This run uses the ASAP7 PDK with modified .lib files. The gates' delay, capacitance and power values were changed, so the results differ from those of the original ASAP7. The other PDK files (.lef, .gds, wire RC) are unchanged.

$ cat config.mk
export PLATFORM = asap7
export DESIGN_NAME = realtank_soc_busmtx_out_arb
export DESIGN_NICKNAME = d
export VERILOG_FILES = /design/src/rtl/realtank_soc_busmtx_out_arb.sv
export SDC_FILE = /design/constraint.sdc
export NUM_CORES = 1
export LEC_CHECK = 0
export ABC_AREA = 1
export BUFFER_PORTS_ARGS = -buffer_cell BUFx2_ASAP7_75t_R
export CAP_MARGIN = 10
export CORE_MARGIN = 1
export CORE_UTILIZATION = 50
export CORNER = TC
export DETAILED_ROUTE_END_ITERATION = 12
export PLACE_DENSITY_LB_ADDON = 0.15
export SLEW_MARGIN = 5
export SYNTH_ARGS = -nofsm -noshare
export SYNTH_HDL_FRONTEND = slang
export SYNTH_SLANG_ARGS = --single-unit
export TC_NLDM_LIB_FILES = /design/modified/asap7sc7p5t_AO_RVT_TT_nldm_211120.lib /design/modified/asap7sc7p5t_INVBUF_RVT_TT_nldm_220122.lib /design/modified/asap7sc7p5t_OA_RVT_TT_nldm_211120.lib /design/modified/asap7sc7p5t_SIMPLE_RVT_TT_nldm_211120.lib /design/modified/asap7sc7p5t_SEQ_RVT_TT_nldm_220123.lib
export TNS_END_PERCENT = 50
$ cat constraint.sdc
# times in ps, capacitances in fF
create_clock -name HCLK -period 333 [get_ports HCLK]
set_input_delay 66.6 -clock HCLK [delete_from_list [all_inputs] [get_ports HCLK]]
set_output_delay 66.6 -clock HCLK [all_outputs]
set_load 2 [all_outputs]
$ cat src/rtl/realtank_soc_busmtx_out_arb.sv
// Output-stage arbiter for the RealTank bus matrix: shares MI0 between up to four input stages.
// Define REALTANK_BUSMTX_ARB_RR_EN for round-robin selection; otherwise fixed priority (S0 highest).
module realtank_soc_busmtx_out_arb #(
  parameter int NUM_IN = 4
) (
  input  logic                HCLK,
  input  logic                HRESETn,
  input  logic [NUM_IN-1:0]   req_in,
  input  logic [2*NUM_IN-1:0] trans_in,
  input  logic [NUM_IN-1:0]   lock_in,
  input  logic                HREADYM,
  output logic [1:0]          addr_in_port,
  output logic                no_port,
  output logic [NUM_IN-1:0]   active_arb,
  output logic [1:0]          data_in_port,
  output logic                data_valid,
  output logic                locked
);

  typedef enum logic [1:0] {
    NOPORT = 2'd0,
    OWNED  = 2'd1,
    LOCKED = 2'd2
  } arb_state_t;

  localparam logic [1:0] TRANS_BUSY = 2'b01;
  localparam logic [1:0] TRANS_SEQ  = 2'b11;

  arb_state_t state, state_n;
  logic [1:0] addr_n;
  logic       no_port_n;

  logic [3:0] req_pad;
  logic [3:0] lock_pad;
  logic [7:0] trans_pad;
  logic       owner_req;
  logic       owner_lock;
  logic [1:0] owner_trans;
  logic       owner_burst;

  logic       pick_found;
  logic [1:0] pick_idx;

`ifdef REALTANK_BUSMTX_ARB_RR_EN
  localparam logic [1:0] LAST_IDX = 2'(NUM_IN - 1);
  logic [1:0] rr_ptr;
  logic [1:0] cand;
  logic       grant_new;
`endif

  // Pad to four inputs so owner lookups never index past NUM_IN.
  always_comb begin
    req_pad   = '0;
    lock_pad  = '0;
    trans_pad = '0;
    req_pad[NUM_IN-1:0]     = req_in;
    lock_pad[NUM_IN-1:0]    = lock_in;
    trans_pad[2*NUM_IN-1:0] = trans_in;
  end

  assign owner_req   = req_pad[addr_in_port];
  assign owner_lock  = lock_pad[addr_in_port];
  assign owner_trans = trans_pad[{addr_in_port, 1'b0} +: 2];
  assign owner_burst = owner_req &&
                       ((owner_trans == TRANS_SEQ) || (owner_trans == TRANS_BUSY));

`ifdef REALTANK_BUSMTX_ARB_RR_EN
  always_comb begin
    pick_found = 1'b0;
    pick_idx   = '0;
    cand       = '0;
    for (int i = 1; i <= NUM_IN; i++) begin
      cand = 2'((int'(rr_ptr) + i) % NUM_IN);
      if (!pick_found && req_pad[cand]) begin
        pick_found = 1'b1;
        pick_idx   = cand;
      end
    end
  end
`else
  always_comb begin
    pick_found = 1'b0;
    pick_idx   = '0;
    for (int i = NUM_IN - 1; i >= 0; i--) begin
      if (req_pad[i]) begin
        pick_found = 1'b1;
        pick_idx   = 2'(i);
      end
    end
  end
`endif

  // A lock takes precedence over a burst; a locked owner that drops its request parks the port.
  always_comb begin
    state_n   = state;
    addr_n    = addr_in_port;
    no_port_n = no_port;
`ifdef REALTANK_BUSMTX_ARB_RR_EN
    grant_new = 1'b0;
`endif
    if ((state != NOPORT) && owner_lock) begin
      state_n   = LOCKED;
      no_port_n = ~owner_req;
    end else if ((state != NOPORT) && owner_burst) begin
      state_n   = OWNED;
      no_port_n = 1'b0;
    end else if (pick_found) begin
      state_n   = OWNED;
      addr_n    = pick_idx;
      no_port_n = 1'b0;
`ifdef REALTANK_BUSMTX_ARB_RR_EN
      grant_new = 1'b1;
`endif
    end else begin
      state_n   = NOPORT;
      no_port_n = 1'b1;
    end
  end

  always_ff @(posedge HCLK) begin
    if (!HRESETn) begin
      state        <= NOPORT;
      addr_in_port <= '0;
      no_port      <= 1'b1;
      data_in_port <= '0;
      data_valid   <= 1'b0;
`ifdef REALTANK_BUSMTX_ARB_RR_EN
      rr_ptr       <= LAST_IDX;
`endif
    end else if (HREADYM) begin
      state        <= state_n;
      addr_in_port <= addr_n;
      no_port      <= no_port_n;
      data_in_port <= addr_in_port;
      data_valid   <= ~no_port;
`ifdef REALTANK_BUSMTX_ARB_RR_EN
      if (grant_new) begin
        rr_ptr <= addr_n;
      end
`endif
    end
  end

  always_comb begin
    active_arb = '0;
    for (int i = 0; i < NUM_IN; i++) begin
      active_arb[i] = !no_port && (addr_in_port == 2'(i));
    end
  end

  assign locked = (state == LOCKED);

endmodule

$ cat asap7_excerpts/config.mk
# From asap7/config.mk (excerpt)
# The design's config.mk overrides what is set with ?=.
export DONT_USE_CELLS          = *x1p*_ASAP7* *xp*_ASAP7*
export DONT_USE_CELLS          += SDF* ICG*
export IO_PLACER_H             ?= M4
export IO_PLACER_V             ?= M5
export PLACE_DENSITY ?= 0.60
export MIN_ROUTING_LAYER       ?= M2
export MIN_CLK_ROUTING_LAYER   ?= M4
export MAX_ROUTING_LAYER       ?= M7
$ cat asap7_excerpts/tech.lef
# From asap7/lef/asap7_tech_1x_201209.lef (excerpt)
LAYER M1
  TYPE ROUTING ;
  DIRECTION VERTICAL ;
  PITCH 0.036 ;
  WIDTH 0.018 ;
END M1
LAYER M2
  TYPE ROUTING ;
  DIRECTION HORIZONTAL ;
  WIDTH 0.018 ;
  PITCH 0.045 0.036 ;
END M2
LAYER M3
  TYPE ROUTING ;
  DIRECTION VERTICAL ;
  PITCH 0.036 ;
  WIDTH 0.018 ;
END M3
LAYER M4
  TYPE ROUTING ;
  DIRECTION HORIZONTAL ;
  PITCH 0.048 ;
  WIDTH 0.024 ;
END M4
LAYER M5
  TYPE ROUTING ;
  DIRECTION VERTICAL ;
  PITCH 0.048 ;
  WIDTH 0.024 ;
END M5
LAYER M6
  TYPE ROUTING ;
  DIRECTION HORIZONTAL ;
  PITCH 0.064 ;
  WIDTH 0.032 ;
END M6
LAYER M7
  TYPE ROUTING ;
  DIRECTION VERTICAL ;
  PITCH 0.064 ;
  WIDTH 0.032 ;
  TYPE ROUTING ;
  DIRECTION VERTICAL ;
END M7
# From asap7/lef/asap7sc7p5t_28_R_1x_220121a.lef (excerpt)
SITE asap7sc7p5t
  CLASS CORE ;
  SIZE 0.054 BY 0.270 ;
END asap7sc7p5t
$ cat asap7_excerpts/setRC.tcl
# From asap7/setRC.tcl (excerpt)
# Resistance in kohm and capacitance in fF, per um of wire. Final timing uses extracted values instead.
set_layer_rc -layer M2 -resistance 4.62311E-02 -capacitance 1.84542E-01
set_layer_rc -layer M3 -resistance 3.63251E-02 -capacitance 1.53955E-01
set_layer_rc -layer M4 -resistance 2.03083E-02 -capacitance 1.89434E-01
set_layer_rc -layer M5 -resistance 1.93005E-02 -capacitance 1.71593E-01
set_layer_rc -layer M6 -resistance 1.18619E-02 -capacitance 1.76146E-01
set_layer_rc -layer M7 -resistance 1.25311E-02 -capacitance 1.47030E-01
set_wire_rc -signal -resistance 3.23151E-02 -capacitance 1.73323E-01
set_wire_rc -clock -resistance 5.13971E-02 -capacitance 1.44549E-01
$ cat asap7_excerpts/modified/cells.lib
/* Modified .lib (not the original ASAP7 values) */
/* Excerpt of the modified library that the flow read. Cells: for some kinds of gate, the type with
   the most total area after synthesis of run 1. Some cells of the worst setup path after layout of
   run 1 are included. Delay tables are given for some arcs of that path, cut to the rows and
   columns near its slews and loads. The other tables are samples, cut to their first index points.
   All files have the units and conditions of the first. Everything else is left out. */
/* /design/modified/asap7sc7p5t_AO_RVT_TT_nldm_211120.lib (modified) */
library (asap7sc7p5t_AO_RVT_TT_nldm_211120) {
  delay_model : table_lookup;
  capacitive_load_unit (1,ff);
  leakage_power_unit : "1pW";
  time_unit : "1ps";
  voltage_unit : "1V";
  nom_voltage : 0.7;
  lu_table_template (delay_template_7x7_x1) {
    variable_1 : input_net_transition;
    variable_2 : total_output_net_capacitance;
  }
  cell (AOI21x1_ASAP7_75t_R) {
    area : 0.11664;
    leakage_power () {
      value : 176.473;
    }
    pin (Y) {
      direction : output;
      function : "(!A1 * !B) + (!A2 * !B)";
      timing () {
        related_pin : "A1";
        timing_sense : negative_unate;
        timing_type : combinational;
        cell_rise (delay_template_7x7_x1) {
          index_1 ("5, 10");
          index_2 ("0.36, 0.72");
          values ( \
            "7.81279, 9.27388", \
            "9.00534, 10.4526" \
          );
        }
      }
    }
    pin (A1) {
      direction : input;
      capacitance : 0.923392;
    }
    pin (A2) {
      direction : input;
      capacitance : 0.79953;
    }
    pin (B) {
      direction : input;
      capacitance : 0.941527;
    }
  }
}
/* /design/modified/asap7sc7p5t_INVBUF_RVT_TT_nldm_220122.lib (modified) */
library (asap7sc7p5t_INVBUF_RVT_TT_nldm_211120) {
  lu_table_template (delay_template_7x7_x1) {
    variable_1 : input_net_transition;
    variable_2 : total_output_net_capacitance;
  }
  cell (BUFx12f_ASAP7_75t_R) {
    area : 0.26244;
    leakage_power () {
      value : 1743.5;
    }
    pin (Y) {
      direction : output;
      function : "A";
    }
    pin (A) {
      direction : input;
      capacitance : 1.92116;
    }
  }
  cell (BUFx2_ASAP7_75t_R) {
    area : 0.0729;
    pin (Y) {
      direction : output;
      function : "A";
      timing () {
        related_pin : "A";
        timing_sense : positive_unate;
        timing_type : combinational;
        cell_rise (delay_template_7x7_x1) {
          index_1 ("5, 10");
          index_2 ("1.44, 2.88");
          values ( \
            "15.5966, 18.6502", \
            "17.2338, 20.2232" \
          );
        }
      }
    }
    pin (A) {
      direction : input;
      capacitance : 0.438109;
    }
  }
  cell (INVx1_ASAP7_75t_R) {
    area : 0.04374;
    leakage_power () {
      value : 103.341;
    }
    pin (Y) {
      direction : output;
      function : "!A";
    }
    pin (A) {
      direction : input;
      capacitance : 0.619928;
    }
  }
  cell (INVx8_ASAP7_75t_R) {
    area : 0.1458;
    pin (Y) {
      direction : output;
      function : "!A";
      timing () {
        related_pin : "A";
        timing_sense : negative_unate;
        timing_type : combinational;
        cell_rise (delay_template_7x7_x1) {
          index_1 ("40, 80");
          index_2 ("5.76, 11.52, 23.04");
          values ( \
            "10.2259, 13.6944, 18.9779", \
            "13.6752, 18.4658, 25.8836" \
          );
        }
      }
    }
    pin (A) {
      direction : input;
      capacitance : 4.61057;
    }
  }
}
/* /design/modified/asap7sc7p5t_OA_RVT_TT_nldm_211120.lib (modified) */
library (asap7sc7p5t_OA_RVT_TT_nldm_211120) {
  lu_table_template (delay_template_7x7_x1) {
    variable_1 : input_net_transition;
    variable_2 : total_output_net_capacitance;
  }
  power_lut_template (power_template_7x7_x1) {
    variable_1 : input_transition_time;
    variable_2 : total_output_net_capacitance;
  }
  cell (OAI21x1_ASAP7_75t_R) {
    area : 0.11664;
    leakage_power () {
      value : 339.006;
    }
    pin (Y) {
      direction : output;
      function : "(!A1 * !A2) + (!B)";
      timing () {
        related_pin : "A1";
        timing_sense : negative_unate;
        timing_type : combinational;
        cell_rise (delay_template_7x7_x1) {
          index_1 ("5, 10, 20");
          index_2 ("0.72, 1.44");
          values ( \
            "9.09181, 11.5996", \
            "10.4268, 12.9598", \
            "13.1958, 15.8602" \
          );
        }
      }
      internal_power () {
        related_pin : "B";
        when : "(!A1 * A2)";
        rise_power (power_template_7x7_x1) {
          index_1 ("5, 10, 20");
          index_2 ("0.72, 1.44, 2.88");
          values ( \
            "0.384218, 0.388345, 0.394976", \
            "0.373027, 0.3805, 0.383217", \
            "0.368163, 0.370347, 0.378964" \
          );
        }
      }
    }
    pin (A1) {
      direction : input;
      capacitance : 1.02341;
    }
    pin (A2) {
      direction : input;
      capacitance : 0.876297;
    }
    pin (B) {
      direction : input;
      capacitance : 1.15063;
    }
  }
}
/* /design/modified/asap7sc7p5t_SIMPLE_RVT_TT_nldm_211120.lib (modified) */
library (asap7sc7p5t_SIMPLE_RVT_TT_nldm_211120) {
  lu_table_template (delay_template_7x7_x1) {
    variable_1 : input_net_transition;
    variable_2 : total_output_net_capacitance;
  }
  power_lut_template (power_template_7x7_x1) {
    variable_1 : input_transition_time;
    variable_2 : total_output_net_capacitance;
  }
  cell (AND3x1_ASAP7_75t_R) {
    area : 0.08748;
    leakage_power () {
      value : 142.072;
    }
    pin (Y) {
      direction : output;
      function : "(A * B * C)";
      timing () {
        related_pin : "A";
        timing_sense : positive_unate;
        timing_type : combinational;
        cell_rise (delay_template_7x7_x1) {
          index_1 ("10, 20");
          index_2 ("0.72, 1.44");
          values ( \
            "13.6874, 15.9469", \
            "15.3784, 17.573" \
          );
        }
      }
      internal_power () {
        related_pin : "C";
        rise_power (power_template_7x7_x1) {
          index_1 ("5, 10, 20");
          index_2 ("0.72, 1.44, 2.88");
          values ( \
            "0.163455, 0.170585, 0.178248", \
            "0.15808, 0.164883, 0.172593", \
            "0.150155, 0.156328, 0.160158" \
          );
        }
      }
    }
    pin (A) {
      direction : input;
      capacitance : 0.560267;
    }
    pin (B) {
      direction : input;
      capacitance : 0.525364;
    }
    pin (C) {
      direction : input;
      capacitance : 0.524675;
    }
  }
  cell (NAND2x1_ASAP7_75t_R) {
    area : 0.08748;
    leakage_power () {
      value : 144.152;
    }
    pin (Y) {
      direction : output;
      function : "(!A) + (!B)";
      timing () {
        related_pin : "A";
        timing_sense : negative_unate;
        timing_type : combinational;
        cell_rise (delay_template_7x7_x1) {
          index_1 ("5, 10, 20");
          index_2 ("0.72, 1.44");
          values ( \
            "9.6507, 12.4074", \
            "11.246, 14.0932", \
            "14.6482, 17.4417" \
          );
        }
      }
    }
    pin (A) {
      direction : input;
      capacitance : 0.960478;
    }
    pin (B) {
      direction : input;
      capacitance : 0.960621;
    }
  }
  cell (NOR2x1_ASAP7_75t_R) {
    area : 0.08748;
    leakage_power () {
      value : 159.202;
    }
    pin (Y) {
      direction : output;
      function : "(!A * !B)";
      timing () {
        related_pin : "A";
        timing_sense : negative_unate;
        timing_type : combinational;
        cell_rise (delay_template_7x7_x1) {
          index_1 ("5, 10");
          index_2 ("0.72, 1.44, 2.88");
          values ( \
            "8.54645, 11.13, 16.2197", \
            "9.93105, 12.535, 17.6512" \
          );
        }
      }
    }
    pin (A) {
      direction : input;
      capacitance : 0.821115;
    }
    pin (B) {
      direction : input;
      capacitance : 0.834088;
    }
  }
  cell (OR3x1_ASAP7_75t_R) {
    area : 0.08748;
    leakage_power () {
      value : 193.622;
    }
    pin (Y) {
      direction : output;
      function : "(A) + (B) + (C)";
      timing () {
        related_pin : "A";
        timing_sense : positive_unate;
        timing_type : combinational;
        cell_rise (delay_template_7x7_x1) {
          index_1 ("5, 10, 20");
          index_2 ("0.72, 1.44, 2.88");
          values ( \
            "8.7811, 10.8009, 14.6393", \
            "9.88706, 11.903, 15.7475", \
            "11.7846, 13.8054, 17.6541" \
          );
        }
      }
    }
    pin (A) {
      direction : input;
      capacitance : 0.556018;
    }
    pin (B) {
      direction : input;
      capacitance : 0.519878;
    }
    pin (C) {
      direction : input;
      capacitance : 0.520147;
    }
  }
}
/* /design/modified/asap7sc7p5t_SEQ_RVT_TT_nldm_220123.lib (modified) */
library (asap7sc7p5t_SEQ_RVT_TT_nldm_220123) {
  lu_table_template (delay_template_7x7) {
    variable_1 : input_net_transition;
    variable_2 : total_output_net_capacitance;
  }
  power_lut_template (passive_power_template_7x1) {
    variable_1 : input_transition_time;
  }
  cell (DFFHQNx1_ASAP7_75t_R) {
    area : 0.2916;
    leakage_power () {
      value : 399.742;
    }
    pin (QN) {
      direction : output;
      function : "IQN";
      timing () {
        related_pin : "CLK";
        timing_sense : non_unate;
        timing_type : rising_edge;
        cell_fall (delay_template_7x7) {
          index_1 ("10, 20");
          index_2 ("5.76, 11.52");
          values ( \
            "43.8659, 56.2418", \
            "45.8305, 58.2107" \
          );
        }
      }
    }
    pin (CLK) {
      direction : input;
      capacitance : 0.417768;
      internal_power () {
        when : "(!D * !QN)";
        fall_power (passive_power_template_7x1) {
          index_1 ("5, 10");
          values ( \
            "0.883709, 0.878424" \
          );
        }
      }
    }
    pin (D) {
      direction : input;
      capacitance : 0.491763;
    }
    ff (IQN,IQNN) {
      clocked_on : "CLK";
      next_state : "!D";
    }
  }
}
Results with the modified .lib:
---- Use of the excerpt's cells after synthesis of run 1 ----
instances and area
  cell                          count  area of all instances (µm²)
  DFFHQNx1                      8      2.333
  AND3x1                        12     1.050
  OAI21x1                       8      0.933
  NOR2x1                        7      0.612
  INVx1                         10     0.437
  AOI21x1                       3      0.350
  BUFx12f                       1      0.262
  BUFx2                         3      0.219
  NAND2x1                       2      0.175
  OR3x1                         2      0.175
  INVx8                         1      0.146
  types not in the excerpt (8)  24     2.566
  total                         81     9.258

---- Slew, load and delay along the final worst setup path of run 1 ----
With extracted wires. A load is pins plus wire; the timer also models wire resistance, so a delay can differ from the table's value at that load.
launch
  kind .................................... reg2out
  launch clock arrival .................... 31.9 ps
arcs
  cell      arc      edge in and out  wire delay to the input (ps)  input slew (ps)  output load (fF)  cell delay (ps)  output arrival (ps)
  DFFHQNx1  CLK->QN  rise->fall       0.0                           12.6             11.17             55.3             87.2
  INVx8     A->Y     fall->rise       0.9                           55.6             7.07              12.2             100.3
  AND3x1    A->Y     rise->rise       0.5                           15.1             0.48              13.8             114.6
  BUFx2     A->Y     rise->rise       0.0                           6.4              2.14              17.4             132.1
end of the path
  arrival time ............................ 132.3 ps
  data required time ...................... 266.4 ps
  setup slack ............................. 134.1 ps

Results with the modified .lib:
==> flow_summary.yaml, run 1 <==
finish:
  drive_above_1_share_pct: 50.0
  multiInputGateArea_um2: 5.63
  finalInstanceArea_um2: 11.5
  areaGrowthSynthToFinish_pct: 24.7
  antennaDiodeCount: 0
  final_cell_mix: "BUFx2 (28), AND3x1 (12), INVx1 (10), OA21x2 (9)"
  nets: 125
  num-fill-cells: 113
  mostFrequentLayoutCell: "BUFx2"
  regArea_um2: 2.33
routing:
  m3_length_um: 80
  wl_um: 161
  viasPerCell: 5.38
  wl_m2_um: 57
  dr_wl_m4_um: 13
  ant_nets: 0
  dr.pass1.iters: 2
  first_iter_violations: 9
  wl_per_cell_um: 1.20
  drc: 0
  maxUsedRoutingLayer: "M5"
  vias: 721
setup_path:
  end_kind: "primary output"
  arrival_ps: 132
  rrSetupSlack_ps: 175
  critical_path.cell_chain: "INVx8 -> AND3x1 -> BUFx2"
  crit_path_top_delay_cell: "DFFHQNx1"
  r2r_cells: 7
  path_depth: 3
  crit_buf_inv: 2
  crit_fanout: 10
  critPathRequiredTime_ps: 266
  cp_slowest_stage_delay_ps: 55
  cp-startpoint: "addr_in_port[0]"
  rr_startpoint: "addr_in_port[0]"
  r2r_end: "state[0]"
  cp-start-kind: "register"
  path_delay_family: "flip-flops"
  crit_type: "register to primary output"
floorplan:
  die_x_um: 6.30
  die_h_um: 6.30
  num_rows: 15
  core-area_um2: 17.3
  die-area_um2: 39.7
  initial_utilization_pct: 53.6
  io_pins: 30
cts:
  clkTransAtPathRegs_ps: 13
  htreeDepth: 1
  clk_latency_ps: 33
  cts_resized: 0
  cts_tree: "done"
  clk_path_buf_depth: 2
  cts_hold_buf: 0
  root_buffer: "BUFx2"
  numCtsBuffers: 3
  post-cts-setup-buffers: 0
  cts.sinks: 8
job:
  max_cap_viol_count: 0
sta:
  post-route-period-util_pct: 59.7
  finalSetupTns_ps: 0
  setup_viol: 0
  timing.final.ws_setup_ps: 134
  fin_worst_skew_ps: 1.80
  rsz0062_at_grt: "false"
  min_period_ps: 199
  relSlewSlack_pct: 79.1
  holdWs_ps: 43.5
  fmax_mhz: 5030
  slew_viol_final: 0
  tightest_slew_ps: 67.0
  hold_violations: 0
yosys:
  synth_compound_area_share_pct: 23.8
  yosysWarnings: 1
  syn_inst: 81
  synth_comb_area_leader: "simple AND/OR/NAND/NOR gates"
  synth_xor_area_share_pct: 0
  yosys.cell_types.count: 19
  syn_area_per_cell_um2: 0.114
  synth-simple-area-share_pct: 37.0
  synth.ff_latch_count: 8
  syn_area_um2: 9.26
  synth_fa_ha_area_share_pct: 0
  ys_seq_area_share_pct: 25.2
  syn_nets: 100
power_and_ir_drop:
  p_leak_nw: 18.5
  power.density_nw_per_um2: 10200
  ir_drop_mv: 3.21
status:
  outcome: "finished clean"
grt:
  overflow: 0
  grt_use_total_pct: 5.39
  grt_pass1_vias: 718
  grt_first_pass_wirelength_um: 278
  grt_max_degree: 11
place:
  dp_worst_setup_slack_ps: 155
  io_buffers: 25
  place_congestion: 0.469
  place_hpwl_um: 138
  placed_cell_area_um2: 11.3
min_path:
  worstHoldPathType: "register to register"
  min_from: "state[0]"
  min_to: "state[0]"
  holdPathStages: 2
-- cell families after synthesis --
group	count (synthesis)
AOI/OAI and AO/OA	20
buffers and inverters	17
DFF	8
and+or+nand+nor	36
-- routing by layer --
layer	vias up	track usage, %
M7	-	0
M6	0	0
M5	0	3.16
M4	20	2.78
M3	33	10.9
M2	358	9.44
M1	310	-
-- flip-flops by register name, indices dropped and copies added, names as in the netlist --
| name | flops |
|---|---|
| addr_in_port | 2 |
| data_in_port | 2 |
| state | 2 |
| data_valid | 1 |
| no_port | 1 |
-- Yosys cell counts (all sizes together) --
cell type / number / share of area (%)
AND3: 16 / 17
INV: 12 / 7.2
OA21: 9 / 9.9
AND2: 8 / 8.2
DFFHQN: 8 / 25
NOR2: 8 / 8.2
OAI21: 8 / 10
BUF: 5 / 6.8
AOI21: 3 / 3.8
NAND2: 2 / 1.9
OR3: 2 / 1.9
-- tightest hold or removal path, cell delays in order, from the launching register on --
cell and delay (ps):
DFFHQNx1 33, NAND2x1 9, AND3x2 10
-- where the power goes --
part,total [mW],internal [mW],switching [mW]
clock,0.0200,0.0117,0.00835
combinational,0.0441,0.0273,0.0167
sequential,0.0541,0.0495,0.00465
-- worst max-delay path by stage --
stage                       to  slack, ps
6_report         active_arb[3]        134
5_1_grt          active_arb[1]        130
4_1_cts          active_arb[3]        134
3_5_place_dp   addr_in_port[1]        155
3_3_place_gp   addr_in_port[1]        157
2_1_floorplan  addr_in_port[0]        164
-- through the flow --
step / std cells / utilization (%) / total power [mW]
after floorplan: 81 / - / 0.0944
after global placement: 131 / 65.6 / 0.0992
after detailed placement: 131 / 65.6 / 0.0996
after CTS: 134 / 66.8 / 0.119
after global routing: 134 / 66.8 / 0.122
final: 134 / 66.8 / 0.118
-- final cells by class --
cell class | instances | share of cell area [%]
tap | 30 | 7.58
multi-input combinational | 56 | 48.7
clock buffer | 3 | 1.89
sequential | 8 | 20.2
timing repair buffer | 25 | 15.8
inverter | 12 | 5.81
(Power assumes the default switching activity.)
==> inputs of run 2 (changes only) <==
- CORE_UTILIZATION: 50 -> 48
- clock period: 333 -> 204 ps (I/O delays scaled with it)
Results with the modified .lib:
==> run 2 against run 1 <==
Clock skew shrank 0.29 ps. Critical path depth is the same. Utilization shrank 0.84 points. Count of clock-buffer cells in the layout is the same. Final cell count is the same. Via count shrank 1.8%.
==> flow_summary.yaml, run 2 (synthesis results as in run 1) <==
cts:
  cts_resized: 0
  cts_hold_buf: 0
  clkTransAtPathRegs_ps: 12
  cts.sinks: 8
  numCtsBuffers: 3
  clk_path_buf_depth: 2
  cts_tree: "done"
  clk_latency_ps: 32
  root_buffer: "BUFx2"
  post-cts-setup-buffers: 0
  htreeDepth: 1
power_and_ir_drop:
  p_leak_nw: 18.5
  ir_drop_mv: 4.19
  netSwitchingFraction_pct: 25.1
  p_total_mw: 0.193
  pwr-share-clk_pct: 16.7
  p_int_mw: 0.144
  power_frac_seq_pct: 45.9
  power.density_nw_per_um2: 16700
  switching_power_mw: 0.0484
  combinationalPowerShare_pct: 37.3
routing:
  vias: 708
  viasPerCell: 5.28
  wl_per_cell_um: 1.26
  first_iter_violations: 2
  drc: 0
  dr.pass1.iters: 3
  ant_nets: 0
  wl_um: 169
setup_path:
  cp-start-kind: "register"
  critical_path.cell_chain: "INVx8 -> AND3x1 -> BUFx2"
  end_kind: "primary output"
  crit_fanout: 10
  critPathRequiredTime_ps: 163
  crit_type: "register to primary output"
  crit_path_top_delay_cell: "DFFHQNx1"
  arrival_ps: 134
  path_delay_family: "flip-flops"
  crit_buf_inv: 2
  cp_slowest_stage_delay_ps: 55
sta:
  timing.final.ws_setup_ps: 29.1
  post-route-period-util_pct: 85.7
  finalSetupTns_ps: 0
  min_period_ps: 175
  hold_violations: 0
  tightest_slew_ps: 68.2
  relSlewSlack_pct: 78.7
  fin_worst_skew_ps: 1.51
  fmax_mhz: 5720
  slew_viol_final: 0
  rsz0062_at_grt: "false"
  setup_viol: 0
finish:
  num-fill-cells: 113
  regArea_um2: 2.33
  final_cells: 134
  largest_registers: "addr_in_port x2, data_in_port x2, state x2"
  antennaDiodeCount: 0
  final_cell_mix: "BUFx2 (28), AND3x1 (12), INVx1 (10), OA21x2 (9)"
  nets: 125
  drive_above_1_share_pct: 50.0
  utilization_pct: 66.0
  mostFrequentLayoutCell: "BUFx2"
  areaGrowthSynthToFinish_pct: 24.7
  multiInputGateArea_um2: 5.63
job:
  max_cap_viol_count: 0
place:
  dp_worst_setup_slack_ps: 46.5
  io_buffers: 25
  dpl.cell_count: 131
  place_hpwl_um: 143
  place_congestion: 0.470
floorplan:
  die_x_um: 6.39
  initial_utilization_pct: 52.9
  die_h_um: 6.39
  die-area_um2: 40.8
  num_rows: 15
  io_pins: 30
  core-area_um2: 17.5
status:
  outcome: "finished clean"
grt:
  overflow: 0
  grt_first_pass_wirelength_um: 285
  grt_pass1_vias: 717
  grt_use_total_pct: 5.44
  grt_max_degree: 11
min_path:
  worstHoldPathType: "input port to register"
## run 2: cell counts in the layout (fill, tap and decap cells not counted)
Identical to the previous run, type by type.
## run 2: metrics by stage
stage,hold slack [ps],cell area [um2]
floorplan,41.6,9.26
global placement,42.4,11.3
detailed placement,42.9,11.3
CTS,32.8,11.5
global route,31.9,11.5
finish,33.6,11.5
## run 2: layer usage
layer | up-vias | part of all wire, % | track usage, % | wire length (um)
M7 | - | 0 | 0 | 0
M6 | 0 | 0 | 0 | 0
M5 | 0 | 7.1 | 2.92 | 12
M4 | 16 | 7.1 | 2.96 | 12
M3 | 35 | 47 | 10.4 | 80
M2 | 347 | 37 | 10.5 | 63
M1 | 310 | - | - | -
## run 2: final cells by class
cell class              instances  area share, %
repair buffers                 25           15.8
well taps                      30           7.58
inverters                      12           5.81
multi-input cells              56           48.7
clock buffers                   3           1.89
flip-flops and latches          8           20.2
## run 2: worst paths after layout
| kind | start | endpoint | slack (ps) | cells after the start |
|---|---|---|---|---|
| hold reg to reg | state[0] | state[0] | 43 | 2 |
| setup / recovery | addr_in_port[0] | active_arb[1] | 29 | 3 |
| setup reg to reg | addr_in_port[0] | state[0] | 45 | 7 |
| hold / removal | HRESETn | addr_in_port[1] | 34 | 2 |
## run 2: power by group through the flow
stage / Combinational [mW] / Sequential, mW / Clock (mW)
final: 0.0720 / 0.0886 / 0.0323
after global routing: 0.0751 / 0.0890 / 0.0343
after CTS: 0.0726 / 0.0887 / 0.0325
after detailed placement: 0.0724 / 0.0905 / 0
after global placement: 0.0717 / 0.0903 / 0
after floorplan: 0.0698 / 0.0843 / 0
==> inputs of run 3 (changes only) <==
- PLACE_DENSITY: default -> 0.8
- PLACE_DENSITY_LB_ADDON: 0.15 -> default
Results with the modified .lib:
==> run 3 against run 2 <==
Wire length shrank 5.9%. Sequential power about the same. Count of clock-buffer cells in the layout unchanged. Final cell count is the same. Combinational power hardly changed. Maximum frequency is 1.4% higher. Sequential share of layout area unchanged. Clock skew increased by 0.069 ps. Die area did not move.
==> flow_summary.yaml, run 3 (synthesis results as in run 1) <==
status:
  outcome: "finished clean"
setup_path:
  critical_path.cell_chain: "INVx8 -> AND3x1 -> BUFx2"
  arrival_ps: 132
  crit_fanout: 10
  crit_path_end: "active_arb[1]"
  crit_buf_inv: 2
  r2r_cells: 7
  cp-start-kind: "register"
  path_delay_family: "flip-flops"
  r2r_end: "state[0]"
  end_kind: "primary output"
  crit_path_top_delay_cell: "DFFHQNx1"
  rrSetupSlack_ps: 46
  path_depth: 3
  cp-startpoint: "addr_in_port[0]"
  critPathRequiredTime_ps: 163
  cp_slowest_stage_delay_ps: 55
  rr_startpoint: "addr_in_port[0]"
  crit_type: "register to primary output"
routing:
  dr.pass1.iters: 2
  wl_m2_um: 55
  viasPerCell: 5.52
  dr_wl_m4_um: 15
  vias: 740
  drc: 0
  m3_length_um: 71
  wl_per_cell_um: 1.19
  maxUsedRoutingLayer: "M5"
  ant_nets: 0
  wl_um: 159
  first_iter_violations: 15
power_and_ir_drop:
  p_int_mw: 0.144
  pwr-share-clk_pct: 16.9
  netSwitchingFraction_pct: 25.1
  ir_drop_mv: 4.67
  power_frac_seq_pct: 45.8
  combinationalPowerShare_pct: 37.3
  power.density_nw_per_um2: 16700
  switching_power_mw: 0.0483
  p_leak_nw: 18.5
place:
  place_congestion: 0.458
  io_buffers: 25
  place_hpwl_um: 140
  dpl.cell_count: 131
sta:
  hold_violations: 0
  rsz0062_at_grt: "false"
  fin_worst_skew_ps: 1.58
  finalSetupTns_ps: 0
  setup_viol: 0
  min_period_ps: 172
  slew_viol_final: 0
  tightest_slew_ps: 65.3
  relSlewSlack_pct: 79.6
  post-route-period-util_pct: 84.5
  fmax_mhz: 5800
cts:
  cts_hold_buf: 0
  post-cts-setup-buffers: 0
  htreeDepth: 1
  cts.sinks: 8
  root_buffer: "BUFx2"
  clk_path_buf_depth: 2
  cts_resized: 0
  clkTransAtPathRegs_ps: 13
  cts_tree: "done"
  numCtsBuffers: 3
  clk_latency_ps: 32
finish:
  antennaDiodeCount: 0
  mostFrequentLayoutCell: "BUFx2"
  final_cell_mix: "BUFx2 (28), AND3x1 (12), INVx1 (10), OA21x2 (9)"
  nets: 125
  areaGrowthSynthToFinish_pct: 24.7
  drive_above_1_share_pct: 50.0
  final_cells: 134
  largest_registers: "addr_in_port x2, data_in_port x2, state x2"
floorplan:
  io_pins: 30
  num_rows: 15
  die_x_um: 6.39
  core-area_um2: 17.5
  die-area_um2: 40.8
  die_h_um: 6.39
  initial_utilization_pct: 52.9
grt:
  overflow: 0
  grt_max_degree: 11
  grt_first_pass_wirelength_um: 274
  grt_use_total_pct: 5.14
  grt_pass1_vias: 742
job:
  max_cap_viol_count: 0
min_path:
  worstHoldPathType: "input port to register"
==> run 3: cell counts in the layout (fill, tap and decap cells not counted) <==
No cell type changed its count.
==> run 3: area by class of cell <==
cell class | count | area [um2]
multi-input combinational | 56 | 5.63
tap | 30 | 0.875
clock buffer | 3 | 0.219
sequential | 8 | 2.33
timing repair buffer | 25 | 1.82
inverter | 12 | 0.671
fill | 99 | 5.95
==> run 3: worst min path at each step <==
stage	endpoint	startpoint	cells after the start	slack, ps
after floorplan	state[0]	state[0]	2	42
after global placement	state[0]	state[0]	2	42
after detailed placement	state[0]	state[0]	2	43
after CTS	state[0]	HRESETn	2	33
after global routing	state[0]	HRESETn	2	33
final	state[0]	HRESETn	2	33
==> run 3: per-stage QoR <==
stage               area [um2]  setup WS, ps  util, %  power, mW  hold WS, ps
CTS                       11.5          30.7     66.0      0.194         32.9
global placement          11.3          48.1     64.8      0.162         42.3
detailed placement        11.3          47.1     64.8      0.163         43.0
finish                    11.5          31.6     66.0      0.193         33.4
global route              11.5          25.8     66.0      0.198         32.9
floorplan                 9.26          60.3        -      0.154         41.6
==> run 3: power groups by stage <==
| stage | Combinational (mW) | Clock, mW | Sequential (mW) |
|---|---|---|---|
| floorplan | 0.0698 | 0 | 0.0843 |
| global placement | 0.0716 | 0 | 0.0902 |
| detailed placement | 0.0724 | 0 | 0.0903 |
| CTS | 0.0724 | 0.0328 | 0.0884 |
| global route | 0.0749 | 0.0344 | 0.0889 |
| finish | 0.0718 | 0.0327 | 0.0883 |
==> run 3: per-layer routing <==
| metal | track usage, % | up-vias |
|---|---|---|
| M7 | 0 | - |
| M6 | 0 | 0 |
| M5 | 3.65 | 0 |
| M4 | 2.04 | 20 |
| M3 | 9.62 | 43 |
| M2 | 10.1 | 367 |
| M1 | - | 310 |
